File: config.mk
export PLATFORM = asap7
export DESIGN_NAME = fetch_queue
export DESIGN_NICKNAME = d
export VERILOG_FILES = /design/src/rtl/fetch_queue.sv
export SDC_FILE = /design/constraint.sdc
export NUM_CORES = 1
export LEC_CHECK = 0
export BUFFER_PORTS_ARGS = -buffer_cell BUFx2_ASAP7_75t_R
export CAP_MARGIN = 0
export CORE_ASPECT_RATIO = 1.25
export CORE_UTILIZATION = 35
export CORNER = BC
export CTS_BUF_LIST = BUFx16f_ASAP7_75t_R
export CTS_CLUSTER_SIZE = 25
export DETAILED_ROUTE_END_ITERATION = 10
export GPL_TIMING_DRIVEN = 0
export PLACE_DENSITY_LB_ADDON = 0.15
export SYNTH_ARGS = -nofsm -noshare
export SYNTH_HDL_FRONTEND = slang
export SYNTH_SLANG_ARGS = --single-unit
File: constraint.sdc
# times in ps, capacitances in fF
create_clock -name CLOCK -period 590 [get_ports CLOCK]
set_input_delay 59 -clock CLOCK [delete_from_list [all_inputs] [get_ports CLOCK]]
set_output_delay 59 -clock CLOCK [all_outputs]
set_load 2 [all_outputs]
File: src/rtl/fetch_queue.sv
// fetch_queue: instruction-fetch front end with sync-RAM issue, credit-based FIFO and redirect flush.
module fetch_queue #(
  parameter int ADDR_W = 32,
  parameter int DATA_W = 32,
  parameter int DEPTH = 4,
  parameter logic [ADDR_W-1:0] RESET_PC = '0,
  parameter int PC_STEP = 1,
  localparam int PW = $clog2(DEPTH),
  localparam int CW = PW + 1
) (
  input  logic              CLOCK,
  input  logic              RESET,
  output logic              imem_req,
  output logic [ADDR_W-1:0] imem_addr,
  input  logic [DATA_W-1:0] imem_data,
  input  logic              redirect,
  input  logic [ADDR_W-1:0] redirect_pc,
  output logic              deq_valid,
  input  logic              deq_ready,
  output logic [DATA_W-1:0] deq_instr,
  output logic [ADDR_W-1:0] deq_pc,
  output logic [CW-1:0]     count
);
  logic [ADDR_W-1:0] pc, inflightPc;
  logic inflight, kill, write, deq;
  logic [PW-1:0] wrPtr, rdPtr;
  logic [CW:0] credits;
  logic [DATA_W-1:0] instrMem [DEPTH];
  logic [ADDR_W-1:0] pcMem [DEPTH];

  // In-flight requests hold a slot so a returning word always fits.
  assign credits = {1'b0, count} + (CW+1)'(inflight);
  assign imem_req = !RESET && !redirect && credits < (CW+1)'(DEPTH);
  assign imem_addr = pc;
  assign write = inflight && !kill;
  assign deq_valid = count != '0;
  assign deq = deq_valid && deq_ready;
  assign deq_instr = deq_valid ? instrMem[rdPtr] : '0;
  assign deq_pc = deq_valid ? pcMem[rdPtr] : '0;

  always_ff @(posedge CLOCK) begin
    if (write) begin
      instrMem[wrPtr] <= imem_data;
      pcMem[wrPtr] <= inflightPc;
    end
  end

  always_ff @(posedge CLOCK or posedge RESET) begin
    if (RESET) begin
      pc <= RESET_PC;
      inflight <= 1'b0;
      inflightPc <= '0;
      kill <= 1'b0;
      wrPtr <= '0;
      rdPtr <= '0;
      count <= '0;
    end else if (redirect) begin
      pc <= redirect_pc;
      inflight <= 1'b0;
      kill <= inflight;
      wrPtr <= '0;
      rdPtr <= '0;
      count <= '0;
    end else begin
      inflight <= imem_req;
      kill <= 1'b0;
      if (imem_req) begin
        pc <= pc + ADDR_W'(PC_STEP);
        inflightPc <= pc;
      end
      if (write) wrPtr <= wrPtr + 1'b1;
      if (deq) rdPtr <= rdPtr + 1'b1;
      count <= count + CW'(write) - CW'(deq);
    end
  end
endmodule

==> results of run 1 <==
layout make-up:
cell class                 count  area, um2
sequential                   329        102
clock buffer                  20       6.42
inverter                     181       7.93
tap                          208       6.07
timing repair buffer         168       12.5
fill                        3230        381
buffer                       128       9.65
tie                           73       3.19
multi-input combinational   1070        105
clock inverter                14       1.15
synth_stat cells:
library cell / n
DFFHQNx1: 256
NAND2x1: 209
INVx1: 181
AO21x1: 161
AND2x2: 157
OA21x2: 143
OA211x2: 130
BUFx2: 122
AOI21x1: 82
NOR2x1: 77
DFFASRHQNx1: 73
OR3x1: 24
AO32x1: 12
AND3x1: 9
AO221x1: 9
OR4x1: 7
XNOR2x2: 7
AO222x2: 6
OR2x2: 6
OR5x1: 5
AND4x1: 4
BUFx3: 4
OAI21x1: 4
AO22x1: 3
AND5x1: 2
AOI211x1: 2
NOR3x1: 2
OR4x2: 2
BUFx12f: 1
BUFx6f: 1
FAx1: 1
NAND3x1: 1
OA31x2: 1
OR2x4: 1
OR2x6: 1
OR3x2: 1
OR3x4: 1
TIEHIx1: 1
kinds of logic (layout without fill, tap and decap cells):
kind of cell    count (synthesis)  after routing
compound gates                553            553
xor+xnor                        7              7
buf+inv                       309            511
other cells                     1             73
simple gates                  509            509
flops                         329            329
fa+ha+maj                       1              1
report_power, final:
| part | internal (W) | total, W | switching [W] |
|---|---|---|---|
| logic | 0.000796 | 0.00146 | 0.000666 |
| registers | 0.00133 | 0.00158 | 0.000257 |
| clock network | 0.000320 | 0.000637 | 0.000317 |
layer usage:
metal	vias up	GRT usage	routed length, um
M1	6109	-	-
M2	8932	0.206	2280
M3	745	0.193	2890
M4	94	0.0229	460
M5	2	0.0125	81
M6	2	0	0
M7	-	0	2
stage by stage:
step | instance area, um2 | total power (W) | std cells | hold WS, ps | utilization
finish | 254 | 0.00368 | 2191 | 15.1 | 0.401
global route | 254 | 0.00381 | 2191 | 12.3 | 0.401
CTS | 254 | 0.00371 | 2191 | 9.35 | 0.401
detailed placement | 247 | 0.00309 | 2157 | 36.5 | 0.389
global placement | 247 | 0.00308 | 2156 | 36.1 | 0.388
floorplan | 228 | 0.00272 | 1781 | 35.5 | -
worst max-delay path, stage by stage (launching register included):
cell and delay [ps]:
DFFASRHQNx1 55, NOR3x1 21, OR4x1 31, INVx1 13, BUFx2 26, BUFx2 31
BUFx2 22
worst paths after layout:
path,endpoint,slack (ps),cells past startpoint
worst min register to register,pcMem[0][5],36,1
worst max-delay path,imem_req,267,6
max in group asynchronous,imem_addr[3],485,3
worst max register to register,count[2],339,8
worst min-delay path,imem_addr[19],15,2
min in group asynchronous,imem_addr[24],26,2
flip-flops by register name, summed over array words and instances (netlist names):
name	cells
kill	1
pcMem	128
inflight	1
count	3
wrPtr	2
imem_addr	32
instrMem	128
rdPtr	2
inflightPc	32
==> reports/qor.txt, run 1 <==
Netlist cell types: 38
CP max FO: 11
Kind of end point of the critical path: output port
Max_cap viols: 0
Worst slack, placed: 329 ps
DIE HEIGHT: 30.4 um
Worst hold start: redirect_pc[19]
Avg Cell Area, Syn: 0.132 um2
Most frequent cells in the layout: BUFx2 (289), DFFHQNx1 (256), NAND2x1 (209), INVx1 (183), AO21x1 (161)
Fin. max-slew vios: 0
Die ar.: 750 um2
CTS Buf Count: 19
Vias in the first global route: 14500
Initial DRC count: 350
Post-synth top area share: 0.331
Largest family of logic cells by synthesized area: compound AO/OA/AOI/OAI gates
CTS Hold Buffers Added: 0
Actual slew at the worst max-slew pin: 121 ps
Antenna Cells: 0
Worst hold path type: in -> reg
Simple-gate share of the synthesized area: 0.201
I/O pins: 169
Core footprint: 635 um2
Routability cong.: 0.560
Remaining Overflow, GRT: 0
Share of layout cells above drive strength 1: 0.395
WL final: 5710 um
Setup Viol. Count Final: 0
IR drop worst, VDD: 3.23 mV
PD cells: 14500 nW/um2
Register area share after synthesis: 0.454
CP startpoint: count[0]
Die Wd: 24.7 um
TritonCTS clock tree: built
Unrepaired setup endpoints after global routing: no
Nets: 2039
Clock latency on the worst-skew pair: 60 ps
Adder-Cell Fraction of Synth Area: 0.000906
First-pass GRT wire length: 8470 um
Root buffer cell: BUFx16f
Worst EP required: 531 ps
Critical Path Start Type: register
Post-Syn Area: 225 um2
Post-synthesis compound-gate area fraction: 0.260
Setup_tns: 0 ps
H-tree depth: 1
Ys Warns: 1
Area leader, netlist: DFFHQNx1
Max-slew headroom: 0.622
Path type of the worst setup path: reg -> out
Port Buf Inserts: 167
FP Rows: 104
Vias per inst: 7.25
FF-to-FF Start: count[0]
CTS Sinks: 329
Final antenna-violating net count: 0
Synthesized flop and latch total: 329
Largest net degree at the start of global routing: 41
Vias: 15900
Avg WL per Cell: 2.60 um
Fin crit share: 0.548
Pleak: 158 nW
Post-layout min period: 323 ps
Synth area leaders: DFFHQNx1 (33%), DFFASRHQNx1 (12%), NAND2x1 (8.1%)
Total global-route track usage: 0.0897
CTS clk-pin slew, worst paths: 15 ps
DRT Pass-1 Iters: 4
Area grow syn2layout: 13.0%
Mapped Cells: 1709
Initial Util: 0.354
Final Hold Fails: 0
DP HPWL: 4160 um
Most common cell after layout, fill and taps aside: BUFx2
Clk_skew: 6.98 ps
Status: completed
Clock buffer depth: 3
CP arrival: 264 ps
CTS resizes: 0
XOR/XNOR Fraction of Synth Area: 0.00499
Worst setup margin: 267 ps
Post-CTS Setup Bufs: 0
DR DRC count: 0
FMAX: 3090 MHz
Power figures use the tool's default switching activity.
==> run 2, diff against run 1 <==
- ABC_AREA: not set -> 1
- clock period: 590 -> 300 ps (I/O delays scaled with it)
==> run 2 against run 1 <==
Via count grew 0.86%. Highest routed layer is now M5. Synthesized cell count decreased by 2.4%. Clock power is 92% higher.
==> reports/qor.txt, run 2 <==
Setup_tns: 0 ps (unchanged)
Core footprint: 634 um2 (was 635 um2)
FP Rows: 104 (unchanged)
Share of layout cells above drive strength 1: 0.306 (was 0.395)
Routability cong.: 0.540 (was 0.560)
Root buffer cell: BUFx16f (unchanged)
Worst setup margin: 13.9 ps (was 267 ps)
Vias: 16000 (was 15900)
DIE HEIGHT: 30.3 um (was 30.4 um)
Total global-route track usage: 0.0895 (was 0.0897)
Most frequent cell after synthesis: AO21x1 (was DFFHQNx1)
Critical path destination: deq_pc[0] (was imem_req)
Synth area leaders: DFFHQNx1 (33%), AO21x1 (17%), DFFASRHQNx1 (12%) (was DFFHQNx1 (33%), DFFASRHQNx1 (12%), NAND2x1 (8.1%))
CTS Sinks: 329 (unchanged)
Critical Path Start Type: register (unchanged)
Async set-reset flop share out of synthesis: 0.222 (unchanged)
CTS clk-pin slew, worst paths: 13 ps (was 15 ps)
Worst hold path type: in -> reg (unchanged)
Port Buf Inserts: 168 (was 167)
Register area share after synthesis: 0.456 (was 0.454)
Kind of end point of the critical path: output port (unchanged)
Die ar.: 746 um2 (was 750 um2)
Post-layout min period: 286 ps
PD cells: 29300 nW/um2 (was 14500 nW/um2)
Initial DRC count: 243 (was 350)
Post-Syn Area: 224 um2 (was 225 um2)
Clk_skew: 6.01 ps (was 6.98 ps)
DP HPWL: 3980 um (was 4160 um)
Avg WL per Cell: 2.48 um (was 2.60 um)
Worst slack, placed: -13.7 ps (was 329 ps)
Clock buffer depth: 3 (unchanged)
Final antenna-violating net count: 0 (unchanged)
Die Wd: 24.6 um (was 24.7 um)
Initial Util: 0.354 (about the same)
Fin crit share: 0.954
FF-to-FF Start: count[2] (was count[0])
Vias per inst: 7.03 (was 7.25)
Remaining Overflow, GRT: 0 (unchanged)
Worst reg-to-reg path cell count: 8 (unchanged)
Filler cells: 3196 (was 3230)
Vias in the first global route: 14800 (was 14500)
Fin. max-slew vios: 0 (unchanged)
Area grow syn2layout: 17.1% (was 13.0%)
Setup Viol. Count Final: 0 (unchanged)
CP max FO: 10 (was 11)
Max-slew headroom: 0.170 (was 0.622)
R2R Path End: count[2] (unchanged)
I/O pins: 169 (unchanged)
Post-CTS Setup Bufs: 0 (unchanged)
DRT Pass-1 Iters: 3 (was 4)
Mapped Cells: 1668 (was 1709)
Netlist cell types: 34 (was 38)
Synthesized flop and latch total: 329 (unchanged)
Avg Cell Area, Syn: 0.134 um2 (was 0.132 um2)
Max_cap viols: 0 (unchanged)
Most common cell after layout, fill and taps aside: AO21x1 (was BUFx2)
Status: completed (unchanged)
Pleak: 148 nW (was 158 nW)
FF-to-FF setup slack: 67 ps (was 339 ps)
Synth Flop Type: DFFHQNx1 (unchanged)
Area leader, netlist: DFFHQNx1 (unchanged)
CTS Buf Count: 19 (unchanged)
H-tree depth: 1 (unchanged)
Clock latency on the worst-skew pair: 57 ps (was 60 ps)
Final Hold Fails: 0 (unchanged)
FMAX: 3500 MHz
DR DRC count: 0 (unchanged)
Most frequent cells in the layout: AO21x1 (423), BUFx2 (391), DFFHQNx1 (256), NOR2x1 (199), NAND2x1 (157) (was BUFx2 (289), DFFHQNx1 (256), NAND2x1 (209), INVx1 (183), AO21x1 (161))
Nets: 2130 (was 2039)
Path type of the worst setup path: reg -> out (unchanged)
WL final: 5660 um (was 5710 um)
TritonCTS clock tree: built (unchanged)
CP arrival: 256 ps (was 264 ps)
Synth top cells by count: AO21x1 (423), DFFHQNx1 (256), NOR2x1 (199) (was DFFHQNx1 (256), NAND2x1 (209), INVx1 (181))
Largest net degree at the start of global routing: 75 (was 41)
First-pass GRT wire length: 8490 um (was 8470 um)
Post-synth top area share: 0.333 (was 0.331)
Largest registers: instrMem: 128 flops, pcMem: 128 flops (unchanged)
Unrepaired setup endpoints after global routing: no (unchanged)
Pwr Total: 0.00770 W (was 0.00368 W)
CP startpoint: count[2] (was count[0])
Antenna Cells: 0 (unchanged)
IR drop worst, VDD: 6.23 mV (was 3.23 mV)
Actual slew at the worst max-slew pin: 266 ps (was 121 ps)
Worst EP required: 270 ps (was 531 ps)
Ys Warns: 1 (unchanged)
-- run 2: kinds of logic after synthesis --
| logic type | count (synthesis) | share of synthesized area |
|---|---|---|
| and+or+nand+nor | 416 | 0.172 |
| buffers and inverters | 220 | 0.0629 |
| adders and majority gates | 1 | 0.000910 |
| DFF | 329 | 0.456 |
| xor gates and xnor gates | 15 | 0.0107 |
| AOI/OAI and AO/OA | 686 | 0.297 |
| other | 1 | 0.000195 |
-- run 2: report_power, final --
part           switching, W  internal (W)  total (W)  leakage [nW]
Combinational       0.00169       0.00166    0.00335          95.3
Clock              0.000618      0.000600    0.00122          6.86
Sequential         0.000427       0.00271    0.00314          46.3
Total               0.00273       0.00497    0.00770           148
-- run 2: final cells by class --
class / count / area, um2 / share of cell area
multi-input cells: 1118 / 108 / 0.410
flip-flops and latches: 329 / 102 / 0.390
repair buffers: 300 / 21.9 / 0.0833
plain buffers: 124 / 9.75 / 0.0372
clock buffers: 19 / 6.09 / 0.0232
well taps: 208 / 6.07 / 0.0231
inverters: 96 / 4.37 / 0.0167
tie cells: 73 / 3.19 / 0.0122
clock inverters: 12 / 1.11 / 0.00422
-- run 2: stage by stage --
step                instance area (um2)  cells  hold slack (ps)  utilization
finish                              263   2279             5.33        0.414
global route                        263   2279             2.58        0.414
CTS                                 262   2279           0.0835        0.414
detailed placement                  246   2116             44.0        0.388
global placement                    246   2116             44.1        0.388
floorplan                           227   1740             31.4            -
-- run 2: worst min path at each step --
| stage | startpoint | end | slack, ps | cells after the start |
|---|---|---|---|---|
| 3_5_place_dp | pcMem[2][24] | pcMem[2][24] | 44 | 2 |
| 6_report | imem_data[2] | instrMem[0][2] | 5 | 3 |
| 3_3_place_gp | instrMem[0][6] | instrMem[0][6] | 44 | 2 |
| 5_1_grt | imem_data[2] | instrMem[0][2] | 3 | 3 |
| 2_1_floorplan | redirect_pc[10] | imem_addr[10] | 31 | 2 |
| 4_1_cts | redirect_pc[9] | imem_addr[9] | 0.08 | 5 |
-- run 2: repair_timing --
| action | CTS | global route |
|---|---|---|
| hold buffers | 132 | 0 |
| gates resized for setup | 0 | 1 |
| endpoints found under the setup margin | 0 | 6 |
| endpoints found under the hold margin | 161 | 0 |
-- run 2: critical path: stages, from the launching register on --
cell and delay [ps]:
DFFASRHQNx1 57, AND3x1 30, BUFx2 34, BUFx2 40, AOI21x1 16, BUFx2 19
-- run 2: layer usage --
layer | part of all wire | GRT usage | routed length [um] | vias up
M2 | 0.40 | 0.212 | 2280 | 8969
M6 | 0 | 0 | 0 | 0
M1 | - | - | - | 6264
M5 | 0.016 | 0.0130 | 90 | 0
M7 | 0 | 0 | 0 | -
M3 | 0.51 | 0.190 | 2870 | 707
M4 | 0.072 | 0.0168 | 410 | 81
==> run 3, diff against run 2 <==
- clock period: 300 -> 350 ps (I/O delays scaled with it)
==> run 3 against run 2 <==
Final cell count shrank 2.2%. Clock skew grew 0.21 ps. Critical path depth is the same. Die area is the same. First-iteration DRC count shrank 0.41%. Sequential share of layout area grew 0.54 points. Setup slack gained 41 ps. Clock power shrank 15%. Hold slack lost 1.9 ps. Power shrank 14%. Core utilization shrank 0.57 points. Largest power group unchanged.
==> reports/qor.txt, run 3 (same netlist as run 2, synthesis figures left out) <==
Fin crit share: 0.844
Pleak: 146 nW (was 148 nW)
Worst hold endpoint: instrMem[3][5] (was instrMem[0][2])
Initial Util: 0.354 (unchanged)
CTS clk-pin slew, worst paths: 16 ps (was 13 ps)
Share of total power in the clock network: 0.158 (about the same)
CP bufs+invs: 3 (unchanged)
M4 WL: 404 um (was 410 um)
CP max FO: 10 (unchanged)
Die Wd: 24.6 um (unchanged)
Antenna Cells: 0 (unchanged)
Area taken by multi-input logic gates: 108 um2 (unchanged)
Initial DRC count: 242 (was 243)
CTS Sinks: 329 (unchanged)
Post-CTS Setup Bufs: 0 (unchanged)
Final Hold Fails: 0 (unchanged)
Share of layout cells above drive strength 1: 0.289 (was 0.306)
CTS resizes: 0 (unchanged)
Sequential share of power: 0.408 (was 0.407)
DIE HEIGHT: 30.3 um (unchanged)
Path type of the worst setup path: reg -> out (unchanged)
Wire length on M3: 2840 um (was 2870 um)
Critical Path Start Type: register (unchanged)
Max incr delay on CP: 57 ps (about the same)
Combinational power share: 0.434 (was 0.435)
Actual slew at the worst max-slew pin: 266 ps (about the same)
Crit path cell chain: AND3x1 -> BUFx2 -> BUFx2 -> AOI21x1 -> BUFx2 (unchanged)
FP Rows: 104 (unchanged)
Vias: 15800 (was 16000)
Die ar.: 746 um2 (unchanged)
Unrepaired setup endpoints after global routing: no (unchanged)
Final Non-Filler Cells: 2230 (was 2279)
FF-to-FF setup slack: 117 ps (was 67 ps)
CP arrival: 260 ps (was 256 ps)
I/O pins: 169 (unchanged)
Most frequent cells in the layout: AO21x1 (423), BUFx2 (343), DFFHQNx1 (256), NOR2x1 (199), NAND2x1 (157) (was AO21x1 (423), BUFx2 (391), DFFHQNx1 (256), NOR2x1 (199), NAND2x1 (157))
Total global-route track usage: 0.0886 (was 0.0895)
DRT Pass-1 Iters: 3 (unchanged)
P_int: 0.00425 W (was 0.00497 W)
Largest net degree at the start of global routing: 75 (unchanged)
FMAX: 3380 MHz
Vias in the first global route: 14600 (was 14800)
First-pass GRT wire length: 8400 um (was 8490 um)
Worst reg-to-reg path cell count: 8 (unchanged)
IR drop worst, VDD: 5.34 mV (was 6.23 mV)
Final instance area: 259 um2 (was 263 um2)
Setup Viol. Count Final: 0 (unchanged)
Worst hold start: imem_data[5] (was imem_data[2])
WHS Path Cells: 3 (unchanged)
Sw power: 0.00234 W (was 0.00273 W)
Routability cong.: 0.540 (unchanged)
Port Buf Inserts: 168 (unchanged)
Root buffer cell: BUFx16f (unchanged)
PD cells: 25400 nW/um2 (was 29300 nW/um2)
Vias per inst: 7.10 (was 7.03)
Setup_tns: 0 ps (unchanged)
Max_cap viols: 0 (unchanged)
Seq. cell area: 102 um2 (unchanged)
Clock buffer depth: 3 (unchanged)
DR DRC count: 0 (unchanged)
Worst EP required: 315 ps (was 270 ps)
Slowest CP cell: DFFASRHQNx1 (unchanged)
Largest registers: instrMem: 128 flops, pcMem: 128 flops (unchanged)
Post-Place Cells: 2116 (unchanged)
Status: completed (unchanged)
Kind of end point of the critical path: output port (unchanged)
CTS Buf Count: 19 (unchanged)
Remaining Overflow, GRT: 0 (unchanged)
CP most frequent cell: BUFx2 (unchanged)
TritonCTS clock tree: built (unchanged)
Final antenna-violating net count: 0 (unchanged)
WL final: 5610 um (was 5660 um)
Filler cells: 3154 (was 3196)
Worst hold path type: in -> reg (unchanged)
Most common cell after layout, fill and taps aside: AO21x1 (unchanged)
Post-placement cell area: 246 um2 (unchanged)
Fin. max-slew vios: 0 (unchanged)
Clock latency on the worst-skew pair: 57 ps (about the same)
FF-to-FF Start: count[2] (unchanged)
H-tree depth: 1 (unchanged)
Sw frac: 0.355 (about the same)
M2 wire length: 2270 um (was 2280 um)
DP HPWL: 3980 um (unchanged)
Delay-heaviest family, CP: buffers and inverters (unchanged)
Post-layout min period: 295 ps
Core footprint: 634 um2 (unchanged)
Max-slew headroom: 0.169 (was 0.170)
R2R Path End: count[2] (unchanged)
Clk_skew: 6.22 ps (was 6.01 ps)
Avg WL per Cell: 2.52 um (was 2.48 um)
Nets: 2081 (was 2130)
Area grow syn2layout: 15.5% (was 17.1%)
[run 3: cell count changes in the layout (fill, tap and decap cells not counted), sizes merged]
| cell | delta |
|---|---|
| BUF | -49 |
[run 3: metal layers]
metal  global-route usage  share of wire  up-vias
M3                  0.187           0.51      678
M6                      0              0        0
M1                      -              -     6166
M2                  0.211           0.41     8912
M4                 0.0168          0.072       85
M7                      0              0        -
M5                 0.0137          0.017        0
[run 3: how the worst max path moves through the flow]
| stage | slack [ps] | cells after the start | to | from |
|---|---|---|---|---|
| floorplan | 95 | 8 | imem_addr[27] | RESET |
| global placement | 33 | 9 | imem_addr[31] | RESET |
| detailed placement | 31 | 9 | imem_addr[31] | RESET |
| CTS | 47 | 5 | deq_pc[18] | count[2] |
| global route | 41 | 5 | deq_pc[18] | count[2] |
| finish | 55 | 5 | deq_pc[17] | count[2] |
[run 3: area by class of cell]
| class | instances | area share |
|---|---|---|
| Multi-Input combinational cell | 1118 | 0.416 |
| Sequential cell | 329 | 0.395 |
| Timing Repair Buffer | 251 | 0.0707 |
| Buffer | 124 | 0.0376 |
| Clock buffer | 19 | 0.0235 |
| Tap cell | 208 | 0.0234 |
| Inverter | 96 | 0.0169 |
| Tie cell | 73 | 0.0123 |
| Clock inverter | 12 | 0.00428 |
[run 3: stage by stage]
step	power, W	hold WS [ps]	utilization	worst slack, ps
5_1_grt	0.00682	0.798	0.409	41.5
3_5_place_dp	0.00560	44.0	0.388	31.3
2_1_floorplan	0.00494	36.4	-	94.7
6_report	0.00659	3.40	0.409	54.5
4_1_cts	0.00664	0.936	0.409	46.6
3_3_place_gp	0.00558	44.1	0.388	32.9
[run 3: what timing repair did]
| item | 4_1_cts | 5_1_grt |
|---|---|---|
| hold buffers | 83 | 0 |
| endpoints found under the hold margin | 159 | 0 |
| endpoints found under the setup margin | 0 | 0 |
[run 3: power by group through the flow]
stage | Sequential (W) | Clock (W) | Combinational, W
floorplan | 0.00270 | 0 | 0.00224
global placement | 0.00273 | 0 | 0.00285
detailed placement | 0.00274 | 0 | 0.00286
CTS | 0.00269 | 0.00106 | 0.00289
global route | 0.00272 | 0.00110 | 0.00301
finish | 0.00269 | 0.00104 | 0.00286
[run 3: tightest hold or removal path, delay by kind of cell]
family,cells,cell delay (ps)
AO/OA/AOI/OAI,1,15
buffers and inverters,2,25
